`src/rtl/uart_tx_mmio.sv`:
```
// Memory-mapped 8N1 UART transmitter: a STATUS/TXDATA register pair in front of a
// small byte FIFO feeding a registered-output serializer.
module uart_tx_mmio #(
    parameter int CLOCK_FREQ = 50_000_000,
    parameter int BAUD_RATE  = 115_200,
    parameter int FIFO_DEPTH = 8
) (
    input  logic        clk,
    input  logic        rst,
    input  logic [29:0] addr,
    input  logic        we,
    input  logic [31:0] wdata,
    output logic [31:0] rdata,
    output logic        serial_out,
    output logic [1:0]  dbg_state_o
);
    localparam int CLOCKS_PER_BIT = CLOCK_FREQ / BAUD_RATE;
    localparam int BW = (CLOCKS_PER_BIT > 1) ? $clog2(CLOCKS_PER_BIT) : 1;
    localparam int PW = $clog2(FIFO_DEPTH);
    localparam int CW = PW + 1;

    localparam logic [29:0]   ADDR_STATUS = 30'h2000_0000;
    localparam logic [29:0]   ADDR_TXDATA = 30'h2000_0002;
    localparam logic [BW-1:0] BAUD_LAST   = BW'(CLOCKS_PER_BIT - 1);
    localparam logic [CW-1:0] DEPTH_C     = CW'(FIFO_DEPTH);

    typedef enum logic [1:0] {S_IDLE, S_START, S_DATA, S_STOP} state_e;

    state_e        state_q, state_d;
    logic [BW-1:0] baud_q, baud_d;
    logic [2:0]    bit_q, bit_d;
    logic [7:0]    shift_q, shift_d;
    logic          serial_q, serial_d;
    logic          ovf_q, ovf_d;
    logic [29:0]   addr_q;
    logic [7:0]    mem_q [FIFO_DEPTH];
    logic [PW-1:0] wr_ptr_q, rd_ptr_q;
    logic [CW-1:0] count_q;

    logic push_req, push, pop, tx_ready, tx_idle;

    assign tx_ready = (count_q < DEPTH_C);
    assign tx_idle  = (count_q == '0) && (state_q == S_IDLE);
    assign pop      = (state_q == S_IDLE) && (count_q != '0);
    assign push_req = we && (addr == ADDR_TXDATA);
    // A full FIFO still takes a byte when the serializer frees a slot this cycle.
    assign push     = push_req && (tx_ready || pop);

    always_comb begin
        ovf_d = ovf_q;
        if (push_req && !push) begin
            ovf_d = 1'b1;
        end else if (we && (addr == ADDR_STATUS) && wdata[2]) begin
            ovf_d = 1'b0;
        end
    end

    always_comb begin
        rdata = '0;
        if (addr_q == ADDR_STATUS) begin
            rdata = {29'd0, ovf_q, tx_idle, tx_ready};
        end
    end

    always_ff @(posedge clk) begin
        if (rst) begin
            wr_ptr_q <= '0;
            rd_ptr_q <= '0;
            count_q  <= '0;
            ovf_q    <= 1'b0;
            addr_q   <= '0;
        end else begin
            addr_q <= addr;
            ovf_q  <= ovf_d;
            if (push) wr_ptr_q <= wr_ptr_q + 1'b1;
            if (pop)  rd_ptr_q <= rd_ptr_q + 1'b1;
            if (push && !pop) begin
                count_q <= count_q + 1'b1;
            end else if (pop && !push) begin
                count_q <= count_q - 1'b1;
            end
        end
    end

    always_ff @(posedge clk) begin
        if (push) mem_q[wr_ptr_q] <= wdata[7:0];
    end

    always_comb begin
        state_d = state_q;
        baud_d  = baud_q;
        bit_d   = bit_q;
        shift_d = shift_q;
        case (state_q)
            S_IDLE: begin
                if (pop) begin
                    state_d = S_START;
                    shift_d = mem_q[rd_ptr_q];
                    baud_d  = '0;
                    bit_d   = '0;
                end
            end
            S_START: begin
                if (baud_q == BAUD_LAST) begin
                    state_d = S_DATA;
                    baud_d  = '0;
                    bit_d   = '0;
                end else begin
                    baud_d = baud_q + 1'b1;
                end
            end
            S_DATA: begin
                if (baud_q == BAUD_LAST) begin
                    baud_d = '0;
                    if (bit_q == 3'd7) begin
                        state_d = S_STOP;
                    end else begin
                        bit_d = bit_q + 1'b1;
                    end
                end else begin
                    baud_d = baud_q + 1'b1;
                end
            end
            S_STOP: begin
                if (baud_q == BAUD_LAST) begin
                    state_d = S_IDLE;
                    baud_d  = '0;
                    bit_d   = '0;
                end else begin
                    baud_d = baud_q + 1'b1;
                end
            end
            default: state_d = S_IDLE;
        endcase

        // Line level is decoded from the next state so the pin register matches the state register.
        case (state_d)
            S_START: serial_d = 1'b0;
            S_DATA:  serial_d = shift_d[bit_d];
            default: serial_d = 1'b1;
        endcase
    end

    always_ff @(posedge clk) begin
        if (rst) begin
            state_q  <= S_IDLE;
            baud_q   <= '0;
            bit_q    <= '0;
            shift_q  <= '0;
            serial_q <= 1'b1;
        end else begin
            state_q  <= state_d;
            baud_q   <= baud_d;
            bit_q    <= bit_d;
            shift_q  <= shift_d;
            serial_q <= serial_d;
        end
    end

    assign serial_out  = serial_q;
    assign dbg_state_o = state_q;
endmodule

```
`config.mk`:
```
export PLATFORM = ihp-sg13g2
export DESIGN_NAME = uart_tx_mmio
export DESIGN_NICKNAME = d
export VERILOG_FILES = /design/src/rtl/uart_tx_mmio.sv
export SDC_FILE = /design/constraint.sdc
export NUM_CORES = 1
export LEC_CHECK = 0
export BUFFER_PORTS_ARGS = -buffer_cell sg13g2_buf_2
export CAP_MARGIN = 20
export CORE_ASPECT_RATIO = 1.1
export CORE_MARGIN = 20
export CORE_UTILIZATION = 49
export CTS_CLUSTER_DIAMETER = 30
export DETAILED_ROUTE_END_ITERATION = 16
export HOLD_SLACK_MARGIN = 0.12
export PLACE_DENSITY_LB_ADDON = 0.25
export SLEW_MARGIN = 20
export SYNTH_ARGS = -nofsm -noshare
export SYNTH_HDL_FRONTEND = slang
export SYNTH_SLANG_ARGS = --single-unit
```
`constraint.sdc`:
```
create_clock -name clk -period 1.8 [get_ports clk]
set_clock_uncertainty 0.15 [all_clocks]
set_input_delay 0.18 -clock clk [delete_from_list [all_inputs] [get_ports clk]]
set_output_delay 0.18 -clock clk [all_outputs]
set_load 0.01 [all_outputs]
```
**Word level (Yosys, flattened, before mapping)**

Memories as Yosys holds them, arrays and structs flattened. A register that Yosys moved wholly into a read port is not among the register bits.
Cells that the tools add are included.

- Add/sub/neg operators: 6
- $lt $le $gt $ge: 2
- Equal/unequal tests: 11
- Mux-type cells: 28
- Reductions and logical operators: 19

Operators with widths:

| kind | number |
|---|---|
| 30-bit equality test (second input constant) | 3 |
| 3-bit 2-to-1 mux | 7 |
| 9-bit 2-to-1 mux | 2 |
| 9-bit one-hot mux with 2 select lines | 1 |
| 8-bit 2-to-1 mux | 2 |
| 2-bit 2-to-1 mux | 5 |
| 3-bit by 1-bit adder with 3-bit output (second input constant) | 3 |
| 9-bit by 1-bit adder with 9-bit output (second input constant) | 1 |
| 9-bit equality test (second input constant) | 1 |
| 1-bit logical AND | 9 |
| 3-bit one-hot mux with 3 select lines | 1 |
| 4-bit 2-to-1 mux | 2 |
| 2-bit one-hot mux with 4 select lines | 1 |
| 2-bit equality test (second input constant) | 3 |
| 1-bit 2-to-1 mux | 5 |
| 4-bit by 1-bit adder with 4-bit output (second input constant) | 1 |
| 2-bit by 1-bit equality test with 1-bit output (second input constant) | 2 |
| 4-bit zero test | 1 |
| 3-bit by 4-bit less-than comparator with 1-bit output (second input constant) | 1 |
| 4-bit less-than comparator (second input constant) | 1 |
| 2-bit nonzero test | 2 |
| 4-bit nonzero test | 1 |
| 4-bit by 1-bit subtractor with 4-bit output (second input constant) | 1 |
| 1-bit binary-select mux with 3-bit select | 1 |
| other kinds (8) | 9 |

- Register bits after elaboration: 64
- RAM bits: 64
- Input port bits: 65
- Output and inout port bits: 35
- Word-level logic and storage cells: 77
- Memories kept: 1

Memory list:

| name | words | bits a word | rd ports | clocked after memory_dff | write ports | RTL line | RTL |
|---|---|---|---|---|---|---|---|
| mem_q | 8 | 8 | 1 | 1 | 1 | 36 | `logic [7:0] mem_q [FIFO_DEPTH];` |

**Logic depth before layout (Yosys ltp)**

Gate-level depths: netlist of run 1.

- Word-level depth: 8
- Gate-level depth with buffers: 10
- Depth with buffers taken out: 7

**Least setup slack after synthesis of run 1**

Ideal clock, no wire load.

- Path kind: reg-to-reg
- Start point: register baud_q[0]
- End point: register serial_q (netlist: serial_out)
- Library setup time: 125 ps
- Data arrival time: 1,536 ps
- Data required time: 1,525 ps
- Path slack: -11 ps
- Cell stages (with the launch flop): 10
- Buffers on the path: 2
- Period minus slack after synthesis: 1,811 ps
- Cell sequence: dfrbpq_1 buf_8 nand2b_1 nor4_2 buf_4 mux2_1 a221oi_1 mux4_1 nor4_1 nor3_1

- Longest elaborated chain between the ends: 6

Ends and longest elaborated chain:

| item | RTL line | RTL |
|---|---|---|
| start, declared | 30 | `logic [BW-1:0] baud_q, baud_d;` |
| start signal, assigned | 153 | `baud_q <= baud_d;` |
| 9-bit equality test * | 104, 113, 125 |  |
| 3-bit 2-to-1 mux (on tied branches) | 113, 104, 125 |  |
| 3-bit one-hot mux with 3 select lines | 94 | `case (state_q)` |
| 1-bit binary-select mux with 3-bit select | 139 | `S_DATA: serial_d = shift_d[bit_d];` |
| 1-bit 2-to-1 mux (not written as such) | 139 |  |
| 1-bit one-hot mux with 2 select lines * | 137 | `case (state_d)` |
| end signal, assigned | 156 | `serial_q <= serial_d;` |
| end, declared | 33 | `logic serial_q, serial_d;` |

Mark *: on every way between the ends. The rest lies on a longest branch, timed or not. The select of a mux whose other input is x is not followed.
A chain may end at the register's enable or synchronous reset.

**Worst setup path after layout of run 1**

- Start point: input addr[16]
- End point: memory mem_q[0][7]

- Longest elaborated chain between the ends: 5

Ends and longest elaborated chain:

| item | RTL line | RTL |
|---|---|---|
| start, declared | 10 | `input logic [29:0] addr,` |
| 30-bit equality test | 45 | `assign push_req = we && (addr == ADDR_TXDATA);` |
| 1-bit logical AND | 45 |  |
| 1-bit logical AND | 47 | `assign push = push_req && (tx_ready \|\| pop);` |
| 1-bit 2-to-1 mux | 86 | `if (push) mem_q[wr_ptr_q] <= wdata[7:0];` |
| 1-bit 2-to-1 mux (not written as such) | 86 |  |
| end, declared | 36 |  |

Every way passes these cells.

==> results.yml, run 1 <==
min_path:
  hold_depth: 1
  hp-class: "flip-flop to flip-flop"
worst_setup_path:
  arrival_ns: 1.84
  critPathSlowestCell: "dlygate4sd3_1"
  cp_max_fo: 8
  crit_top_cell: "nor4_2"
  crit_chain: "dlygate4sd3_1, buf_2, nor4_2, nand2_2, nor4_2, nand3_1, buf_4, nand2b_2, nor3_2, buf_8, mux2_1"
  cp_num_cells: 11
  crit_family: "simple AND/OR/NAND/NOR gates"
  critPathLaunchType: "primary input"
  end_kind: "flip-flop"
  required_ns: 1.89
  slowest_delay_ns: 0.38
  r2r_cells: 9
  cp_num_buf_inv: 4
  path_class: "primary input to flip-flop"
place:
  dpl_cell_area_um2: 12700
  io_buffers: 46
  gp_congestion: 0.522
  dp_hpwl_mm: 13.3
floorplanning:
  dieArea_um2: 36900
  rows: 41
  core_area_um2: 22400
  fp.dieH_um: 199
  n_tap_cell: 0
  die-width_um: 185
  boundaryPins: 100
  start_util_pct: 50.5
routing:
  drcViolationCount: 0
  routed_wl_mm: 19.7
  wl_per_cell_um: 24.7
  vias_per_cell: 5.43
  firstDrtPassIters: 4
  dr.first_iter.drc_count: 170
  final_antenna_net_count: 0
  wl_metal2_mm: 11.4
  wl_metal3_mm: 7.85
  vias: 4324
  dr_wl_metal4_um: 449
sta:
  setup_viol: 0
  drv_slew: 0
  layout_min_cycle_time_ns: 1.75
  fin_crit_sh_pct: 97.1
  max_clock_freq_mhz: 572
  worst_pin_slew_ns: 0.267
  rsz0062_at_grt: "true"
  hold_viol_final: 0
  drv_fanout: 1
  slew_headroom_pct: 89.3
power_and_ir_drop:
  seq_power_share_pct: 45.7
  power_frac_comb_pct: 15.1
  p_sw_mw: 1.82
  ir_worst_vdd_mv: 13.3
  clkPwrFrac_pct: 39.2
  power_mw: 9.43
  p_sw_share_pct: 19.3
  power_density_nw_per_um2: 631
  leakage_nw: 583
  intPower_mw: 7.61
cts:
  cts_sinks: 131
  cts_tree: "done"
  cts_root_buf: "buf_8"
  path_clk_slew_ns: 0.02
  insertion_delay_ns: 0.37
  htree_levels: 5
  cts_made_buffers: 49
  clock_path_buffers: 3
flow_run:
  maxCapViolCount: 0
synth:
  synth_seq_cells: 131
  synth_cell_types: 35
  netlist_area_um2: 11300
  synth-seq-area-share_pct: 56.7
  ys_warn_count: 1
  postSynthAreaPerCell_um2: 21.4
  synthCells: 528
finish:
  final_cell_area_um2: 14900
  fin_nets: 861
  diodes: 0
  final_layout_size_suffix_gt1_share_pct: 16.1
  area_growth_pct: 32.1
global_route:
  grt_max_degree: 17
  grt.overflow.total: 0
  grt_pass1_vias: 4576
  antenna_found_initial: 0
  grt_pass1_wl_mm: 30.5
  grt_usage_pct: 7.27
outcome:
  outcome: "complete, but fails checks"
  violations: "max-fanout violations"
==> cells in the mapped netlist <==
cell      number  area [um^2]
and3_1         3         38.1
mux2_1        75         1360
dfrbpq_1     131         6420
xnor2_1        5         72.6
buf_2          6         54.4
buf_1         57          414
nand2b_1       6         54.4
nor2_2         1         10.9
a221oi_1       1         14.5
inv_1          7         38.1
buf_8          4         94.3
nor2_1        52          377
mux4_1        18          686
nand3_1        5         45.4
nand3b_1       4         50.8
or2_1          6         54.4
a22oi_1        5         54.2
nor4_1        13          142
tielo          1         7.26
o21ai_1        9         81.6
and2_1         2         18.1
xor2_1         6         87.1
and4_1         1         14.5
nand2b_2       1         14.5
nor3_1        17          154
nor4_2         4         87.1
a21o_1         6         76.2
nor3_2         3         49.0
nor2b_1       34          308
a21oi_1       11         99.8
or3_1          2         25.4
nand4_1        7         76.2
tiehi          1         7.26
buf_4          7          102
nand2_1       17          123
==> power groups by stage <==
stage	Sequential [mW]	Combinational (mW)	Clock, mW
floorplan	4.29	1.17	0
global placement	4.33	1.34	0
detailed placement	4.34	1.36	0
CTS	4.31	1.42	3.72
global route	4.32	1.56	3.89
finish	4.31	1.42	3.69
==> cell type report <==
class | count | area (um^2)
timing repair buffer | 133 | 1540
clock inverter | 3 | 16.3
fill | 995 | 7450
multi-input combinational | 314 | 4260
inverter | 7 | 38.1
tie | 160 | 1160
sequential | 131 | 6420
clock buffer | 49 | 1500
==> cells by family after synthesis <==
| logic type | count (synthesis) | share of synthesized area [%] |
|---|---|---|
| xor gates and xnor gates | 11 | 1.41 |
| AOI/OAI and AO/OA | 32 | 2.89 |
| other | 2 | 0.128 |
| and+or+nand+nor | 178 | 14.5 |
| muxes | 93 | 18.1 |
| buffers and inverters | 81 | 6.21 |
| DFF | 131 | 56.7 |
==> timing repair <==
item / 4_1_cts / 5_1_grt
gates cloned: 0 / 0
setup buffers: 0 / 5
pin swaps: 0 / 16
setup endpoints to repair: 1 / 62
resized for setup: 1 / 13
hold buffers: 39 / 1
hold endpoints to repair: 114 / 1
==> worst reg2reg max path, stage by stage (launching register included) <==
cell and delay [ns]:
dfrbpq_2 0.20, or2_1 0.12, nor4_2 0.19, buf_2 0.14, buf_1 0.09, nand4_1 0.15
a22oi_1 0.19, mux4_1 0.19, nor4_2 0.09, nor3_1 0.07
==> sequential cells by signal, indices dropped and copies added, names as in the netlist, named ones only <==
| signal | cells |
|---|---|
| serial_out | 1 |
| ovf_q | 1 |
| addr_q | 30 |
| dbg_state_o | 2 |
| wr_ptr_q | 3 |
| baud_q | 9 |
| shift_q | 8 |
| mem_q | 64 |
| bit_q | 3 |
| rd_ptr_q | 3 |
| count_q | 4 |
==> metrics by stage <==
step | utilization [%] | worst slack (ns) | hold WS, ns | setup TNS, ns | cells
floorplan | - | 0.0294 | 0.120 | 0 | 686
finish | 66.7 | 0.0517 | 0.163 | 0 | 797
global placement | 56.7 | -0.0203 | 0.155 | -0.381 | 705
global route | 66.7 | -0.0366 | 0.154 | -0.236 | 797
detailed placement | 56.7 | -0.0310 | 0.159 | -0.172 | 705
CTS | 66.4 | 0.0127 | 0.167 | 0 | 796
==> cells in the final DEF (no fill, tap or decap), drive strengths merged <==
master	netlist	layout
nand3	5	5
nand3b	4	4
and2	2	2
or3	2	2
xnor2	5	5
and3	3	3
nor2	53	53
nand4	7	7
a221oi	1	1
nand2b	7	7
or2	6	6
o21ai	9	9
dfrbpq	131	131
buf	74	142
mux4	18	18
a21o	6	6
nand2	17	17
nor2b	34	34
a22oi	5	5
and4	1	1
nor3	20	20
nor4	17	17
mux2	75	75
dlygate4sd3	0	39
xor2	6	6
inv	7	10
tielo	1	29
a21oi	11	11
tiehi	1	131
dlygate4sd2	0	1
==> final timing paths <==
path,slack (ns),startpoint,to
worst max-delay path,0.05,addr[16],mem_q[0][7]
worst min-delay path,0.16,mem_q[6][7],mem_q[6][7]
worst max register to register,0.10,baud_q[2],serial_out
worst min register to register,0.16,mem_q[6][7],mem_q[6][7]
==> routing by layer <==
metal / global-route usage (%) / share of wire [%] / up-vias
Metal5: 0 / 0 / -
Metal4: 0.160 / 2.3 / 0
Metal3: 10.3 / 40 / 73
Metal2: 19.8 / 58 / 1943
Metal1: - / - / 2308
Note: power is estimated with default switching activity, not from simulation.
==> run 2, diff against run 1 <==
Clock period 1.8 ns to 1.5 ns, I/O delays scaled along.
==> results.yml, run 2 (synthesized netlist as in run 1, its figures left out) <==
outcome:
  outcome: "complete, but fails checks"
  violations: "max-fanout violations, negative setup slack"
worst_setup_path:
  crit_chain: "nand3b_1, nor4_2, mux2_1, a221oi_1, buf_2, mux4_1, nor4_2, nor3_2"
  crit_top_cell: "nor4_2"
  end_kind: "flip-flop"
  arrival_ns: 1.77
  slowest_delay_ns: 0.24
  required_ns: 1.59
  critPathLaunchType: "flip-flop"
  path_class: "flip-flop to flip-flop"
  cp_num_buf_inv: 1
  crit_family: "simple AND/OR/NAND/NOR gates"
  cp_max_fo: 3
  critPathSlowestCell: "mux4_1"
sta:
  whs_ns: 0.132
  worst_pin_slew_ns: 0.276
  setup_viol: 52
  fin_crit_sh_pct: 112
  slew_headroom_pct: 89.0
  drv_slew: 0
  timing.final.ws_setup_ns: -0.186
  drv_fanout: 1
  layout_min_cycle_time_ns: 1.69
  rsz0062_at_grt: "true"
  hold_viol_final: 0
  max_clock_freq_mhz: 593
cts:
  htree_levels: 5
  cts_root_buf: "buf_8"
  path_clk_slew_ns: 0.02
  cts_sinks: 131
  cts_tree: "done"
  clock_path_buffers: 3
  cts_made_buffers: 49
  insertion_delay_ns: 0.36
routing:
  routed_wl_mm: 21.3
  wl_per_cell_um: 24.5
  final_antenna_net_count: 0
  firstDrtPassIters: 4
  vias: 4545
  vias_per_cell: 5.22
  drcViolationCount: 0
  dr.first_iter.drc_count: 208
flow_run:
  maxCapViolCount: 0
floorplanning:
  core_area_um2: 22400
  n_tap_cell: 0
  start_util_pct: 50.5
  fp.dieH_um: 199
  rows: 41
  die-width_um: 185
  dieArea_um2: 36900
  boundaryPins: 100
global_route:
  grt_usage_pct: 7.83
  grt_max_degree: 17
  grt.overflow.total: 0
  grt_pass1_wl_mm: 32.9
  grt_pass1_vias: 4887
  antenna_found_initial: 0
finish:
  fin_nets: 934
  largest_registers: "mem_q: 64 flops, addr_q: 30 flops, baud_q: 9 flops"
  final_layout_size_suffix_gt1_share_pct: 18.0
  regMostFlops: "mem_q"
  diodes: 0
  layout_commonest_cell: "tiehi"
  layout_common_cells: "131 x tiehi, 128 x dfrbpq_1, 94 x buf_1, 75 x mux2_1, 56 x buf_2"
  largest_reg_flops: 64
  area_growth_pct: 38.8
place:
  io_buffers: 46
  pre_cts_ws_ns: -0.302
  gp_congestion: 0.522
  dp_hpwl_mm: 14.8
power_and_ir_drop:
  power_density_nw_per_um2: 747
  leakage_nw: 547
  ir_worst_vdd_mv: 16.0
min_path:
  hp-class: "primary input to flip-flop"
==> run 2: path summary, 6_finish.rpt <==
kind              cells past startpoint           to         from  slack (ns)
hold reg to reg                       1  mem_q[2][0]  mem_q[2][0]        0.17
setup / recovery                      8   serial_out    baud_q[6]       -0.19
setup reg to reg                      8   serial_out    baud_q[6]       -0.19
hold / removal                        8        ovf_q     addr[15]        0.13
==> run 2: routing by layer <==
layer | vias to the layer above | wire (um) | GRT usage, % | share of wire [%]
Metal1 | 2449 | - | - | -
Metal2 | 2021 | 12500 | 21.3 | 59
Metal3 | 73 | 8360 | 11.1 | 39
Metal4 | 2 | 446 | 0.172 | 2.1
Metal5 | - | 7 | 0 | 0.033
==> run 2: report_power, final <==
part           internal (mW)  total [mW]  switching, mW
Combinational           1.17        2.13          0.959
Clock                   3.16        4.45           1.29
Sequential              5.07        5.15         0.0811
==> run 2: final cells by class <==
type	instances	area [um^2]
tie cells	160	1160
clock buffers	49	1500
fillers	973	6700
repair buffers	206	2210
inverters	7	38.1
multi-input cells	314	4340
flip-flops and latches	131	6420
clock inverters	3	16.3
==> run 2: repair_timing <==
action	4_1_cts	5_1_grt
hold buffers	39	4
setup endpoints to repair	10	80
pin swaps	7	20
setup buffers	5	10
gates resized for setup	9	23
endpoints found under the hold margin	113	5
==> run 2: worst register-to-register path: stages (launching register included) <==
cell and delay, ns:
dfrbpq_1 0.17, nand3b_1 0.14, nor4_2 0.19, mux2_1 0.20, a221oi_1 0.14, buf_2 0.15
mux4_1 0.24, nor4_2 0.11, nor3_2 0.06
==> run 2: through the flow <==
| stage | utilization, % | power, mW | TNS [ns] | std cells | instance area (um^2) |
|---|---|---|---|---|---|
| 4_1_cts | 69.0 | 11.6 | -7.48 | 860 | 15500 |
| 3_3_place_gp | 58.9 | 6.98 | -18.11 | 764 | 13200 |
| 3_5_place_dp | 58.9 | 7.02 | -17.79 | 764 | 13200 |
| 6_report | 70.1 | 11.7 | -2.30 | 870 | 15700 |
| 5_1_grt | 70.1 | 12.1 | -9.85 | 870 | 15700 |
| 2_1_floorplan | - | 6.57 | -2.67 | 686 | 12500 |
==> run 3, diff against run 2 <==
Clock period 1.5 ns to 2 ns, I/O delays scaled along.
==> results.yml, run 3 (synthesized netlist as in run 1, its figures left out) <==
finish:
  area_growth_pct: 30.6
  final_layout_size_suffix_gt1_share_pct: 14.6
  fin_nets: 853
  layout_common_cells: "131 x dfrbpq_1, 131 x tiehi, 75 x mux2_1, 52 x nor2_1, 49 x buf_2"
  largest_registers: "mem_q: 64 flops, addr_q: 30 flops, baud_q: 9 flops"
  register_area_um2: 6420
  fillers: 979
  regMostFlops: "mem_q"
  largest_reg_flops: 64
  final_core_util_pct: 66.0
  diodes: 0
  multi_input_area_um2: 4180
worst_setup_path:
  end_kind: "flip-flop"
  cp_max_fo: 8
  r2r_setup_slack_ns: 0.14
  required_ns: 2.09
  arrival_ns: 2.03
  path_class: "primary input to flip-flop"
  critPathLaunchType: "primary input"
power_and_ir_drop:
  ir_worst_vdd_mv: 12.4
  leakage_nw: 600
  power_density_nw_per_um2: 574
  power_mw: 8.47
place:
  pre_cts_ws_ns: 0.0427
  dp_hpwl_mm: 13.7
  io_buffers: 46
  gp_congestion: 0.522
floorplanning:
  dieArea_um2: 36900
  rows: 41
  boundaryPins: 100
  n_tap_cell: 0
  fp.dieH_um: 199
  die-width_um: 185
  core_area_um2: 22400
  start_util_pct: 50.5
routing:
  drcViolationCount: 0
  dr_wl_metal4_um: 330
  routed_wl_mm: 19.9
  wl_per_cell_um: 25.3
  wl_metal2_mm: 11.8
  vias: 4250
  vias_per_cell: 5.39
  final_antenna_net_count: 0
  dr.first_iter.drc_count: 180
  wl_metal3_mm: 7.81
  firstDrtPassIters: 4
outcome:
  violations: "max-fanout violations"
  outcome: "complete, but fails checks"
cts:
  htree_levels: 5
  cts_sinks: 131
  cts_made_buffers: 49
  cts_tree: "done"
  clock_path_buffers: 3
  path_clk_slew_ns: 0.02
  cts_root_buf: "buf_8"
  insertion_delay_ns: 0.36
sta:
  setup_viol: 0
  max_clock_freq_mhz: 517
  whs_ns: 0.164
  worst_pin_slew_ns: 0.420
  timing.final.ws_setup_ns: 0.0643
  hold_viol_final: 0
  layout_min_cycle_time_ns: 1.94
  fin_crit_sh_pct: 96.8
  slew_headroom_pct: 83.3
  drv_slew: 0
  drv_fanout: 1
global_route:
  grt_pass1_vias: 4558
  grt_max_degree: 17
  grt.overflow.total: 0
  grt_usage_pct: 7.48
  antenna_found_initial: 0
  grt_pass1_wl_mm: 31.1
flow_run:
  maxCapViolCount: 0
min_path:
  hp-class: "flip-flop to flip-flop"
-- run 3: cell count changes in the layout (fill, tap and decap cells not counted), moves of 4 or more --
cell | before | now
nor3_2 | 7 | 3
nor3_1 | 13 | 17
buf_2 | 56 | 49
buf_1 | 94 | 29
nor4_2 | 12 | 4
nor4_1 | 5 | 13
buf_8 | 45 | 38
-- run 3: layout make-up --
type	instances	area share (%)
Timing Repair Buffer	125	9.84
Inverter	7	0.258
Sequential cell	131	43.5
Tie cell	160	7.86
Clock inverter	3	0.111
Clock buffer	49	10.2
Multi-Input combinational cell	314	28.3
-- run 3: path summary, 6_finish.rpt --
kind | from | end | cells past startpoint
worst max-delay path | addr[26] | mem_q[2][0] | 11
worst min-delay path | mem_q[3][2] | mem_q[3][2] | 1
worst max register to register | baud_q[0] | serial_out | 9
worst min register to register | mem_q[3][2] | mem_q[3][2] | 1
-- run 3: through the flow --
stage                     std cells  area (um^2)  setup TNS [ns]
after global placement          696        12600               0
after detailed placement        696        12600               0
after CTS                       787        14700               0
final                           789        14800               0
after floorplan                 686        12500               0
after global routing            789        14800          -0.500
-- run 3: routing by layer --
layer / vias to the layer above / global-route usage, % / share of wire [%]
Metal5: - / 0 / 0
Metal4: 0 / 0.0123 / 1.7
Metal3: 58 / 10.5 / 39
Metal2: 1906 / 20.6 / 59
Metal1: 2286 / - / -
-- run 3: repair_timing --
action / CTS / global route
setup buffers: 0 / 2
endpoints found under the hold margin: 117 / 0
setup endpoints to repair: 0 / 53
gates resized for setup: 0 / 0
hold buffers: 39 / 0
-- run 3: worst max-delay path, stage by stage --
cell and delay (ns):
dlygate4sd3_1 0.37, buf_2 0.09, nor4_2 0.15, nand4_1 0.20, nor4_2 0.19, nand3_1 0.14
buf_4 0.12, nand2b_2 0.16, nor3_2 0.12, buf_8 0.13, mux2_1 0.17
-- run 3: report_power, final --
| part | switching [mW] | internal (mW) |
|---|---|---|
| registers | 0.0850 | 3.80 |
| clock network | 0.951 | 2.37 |
| logic | 0.590 | 0.678 |
| total | 1.63 | 6.85 |
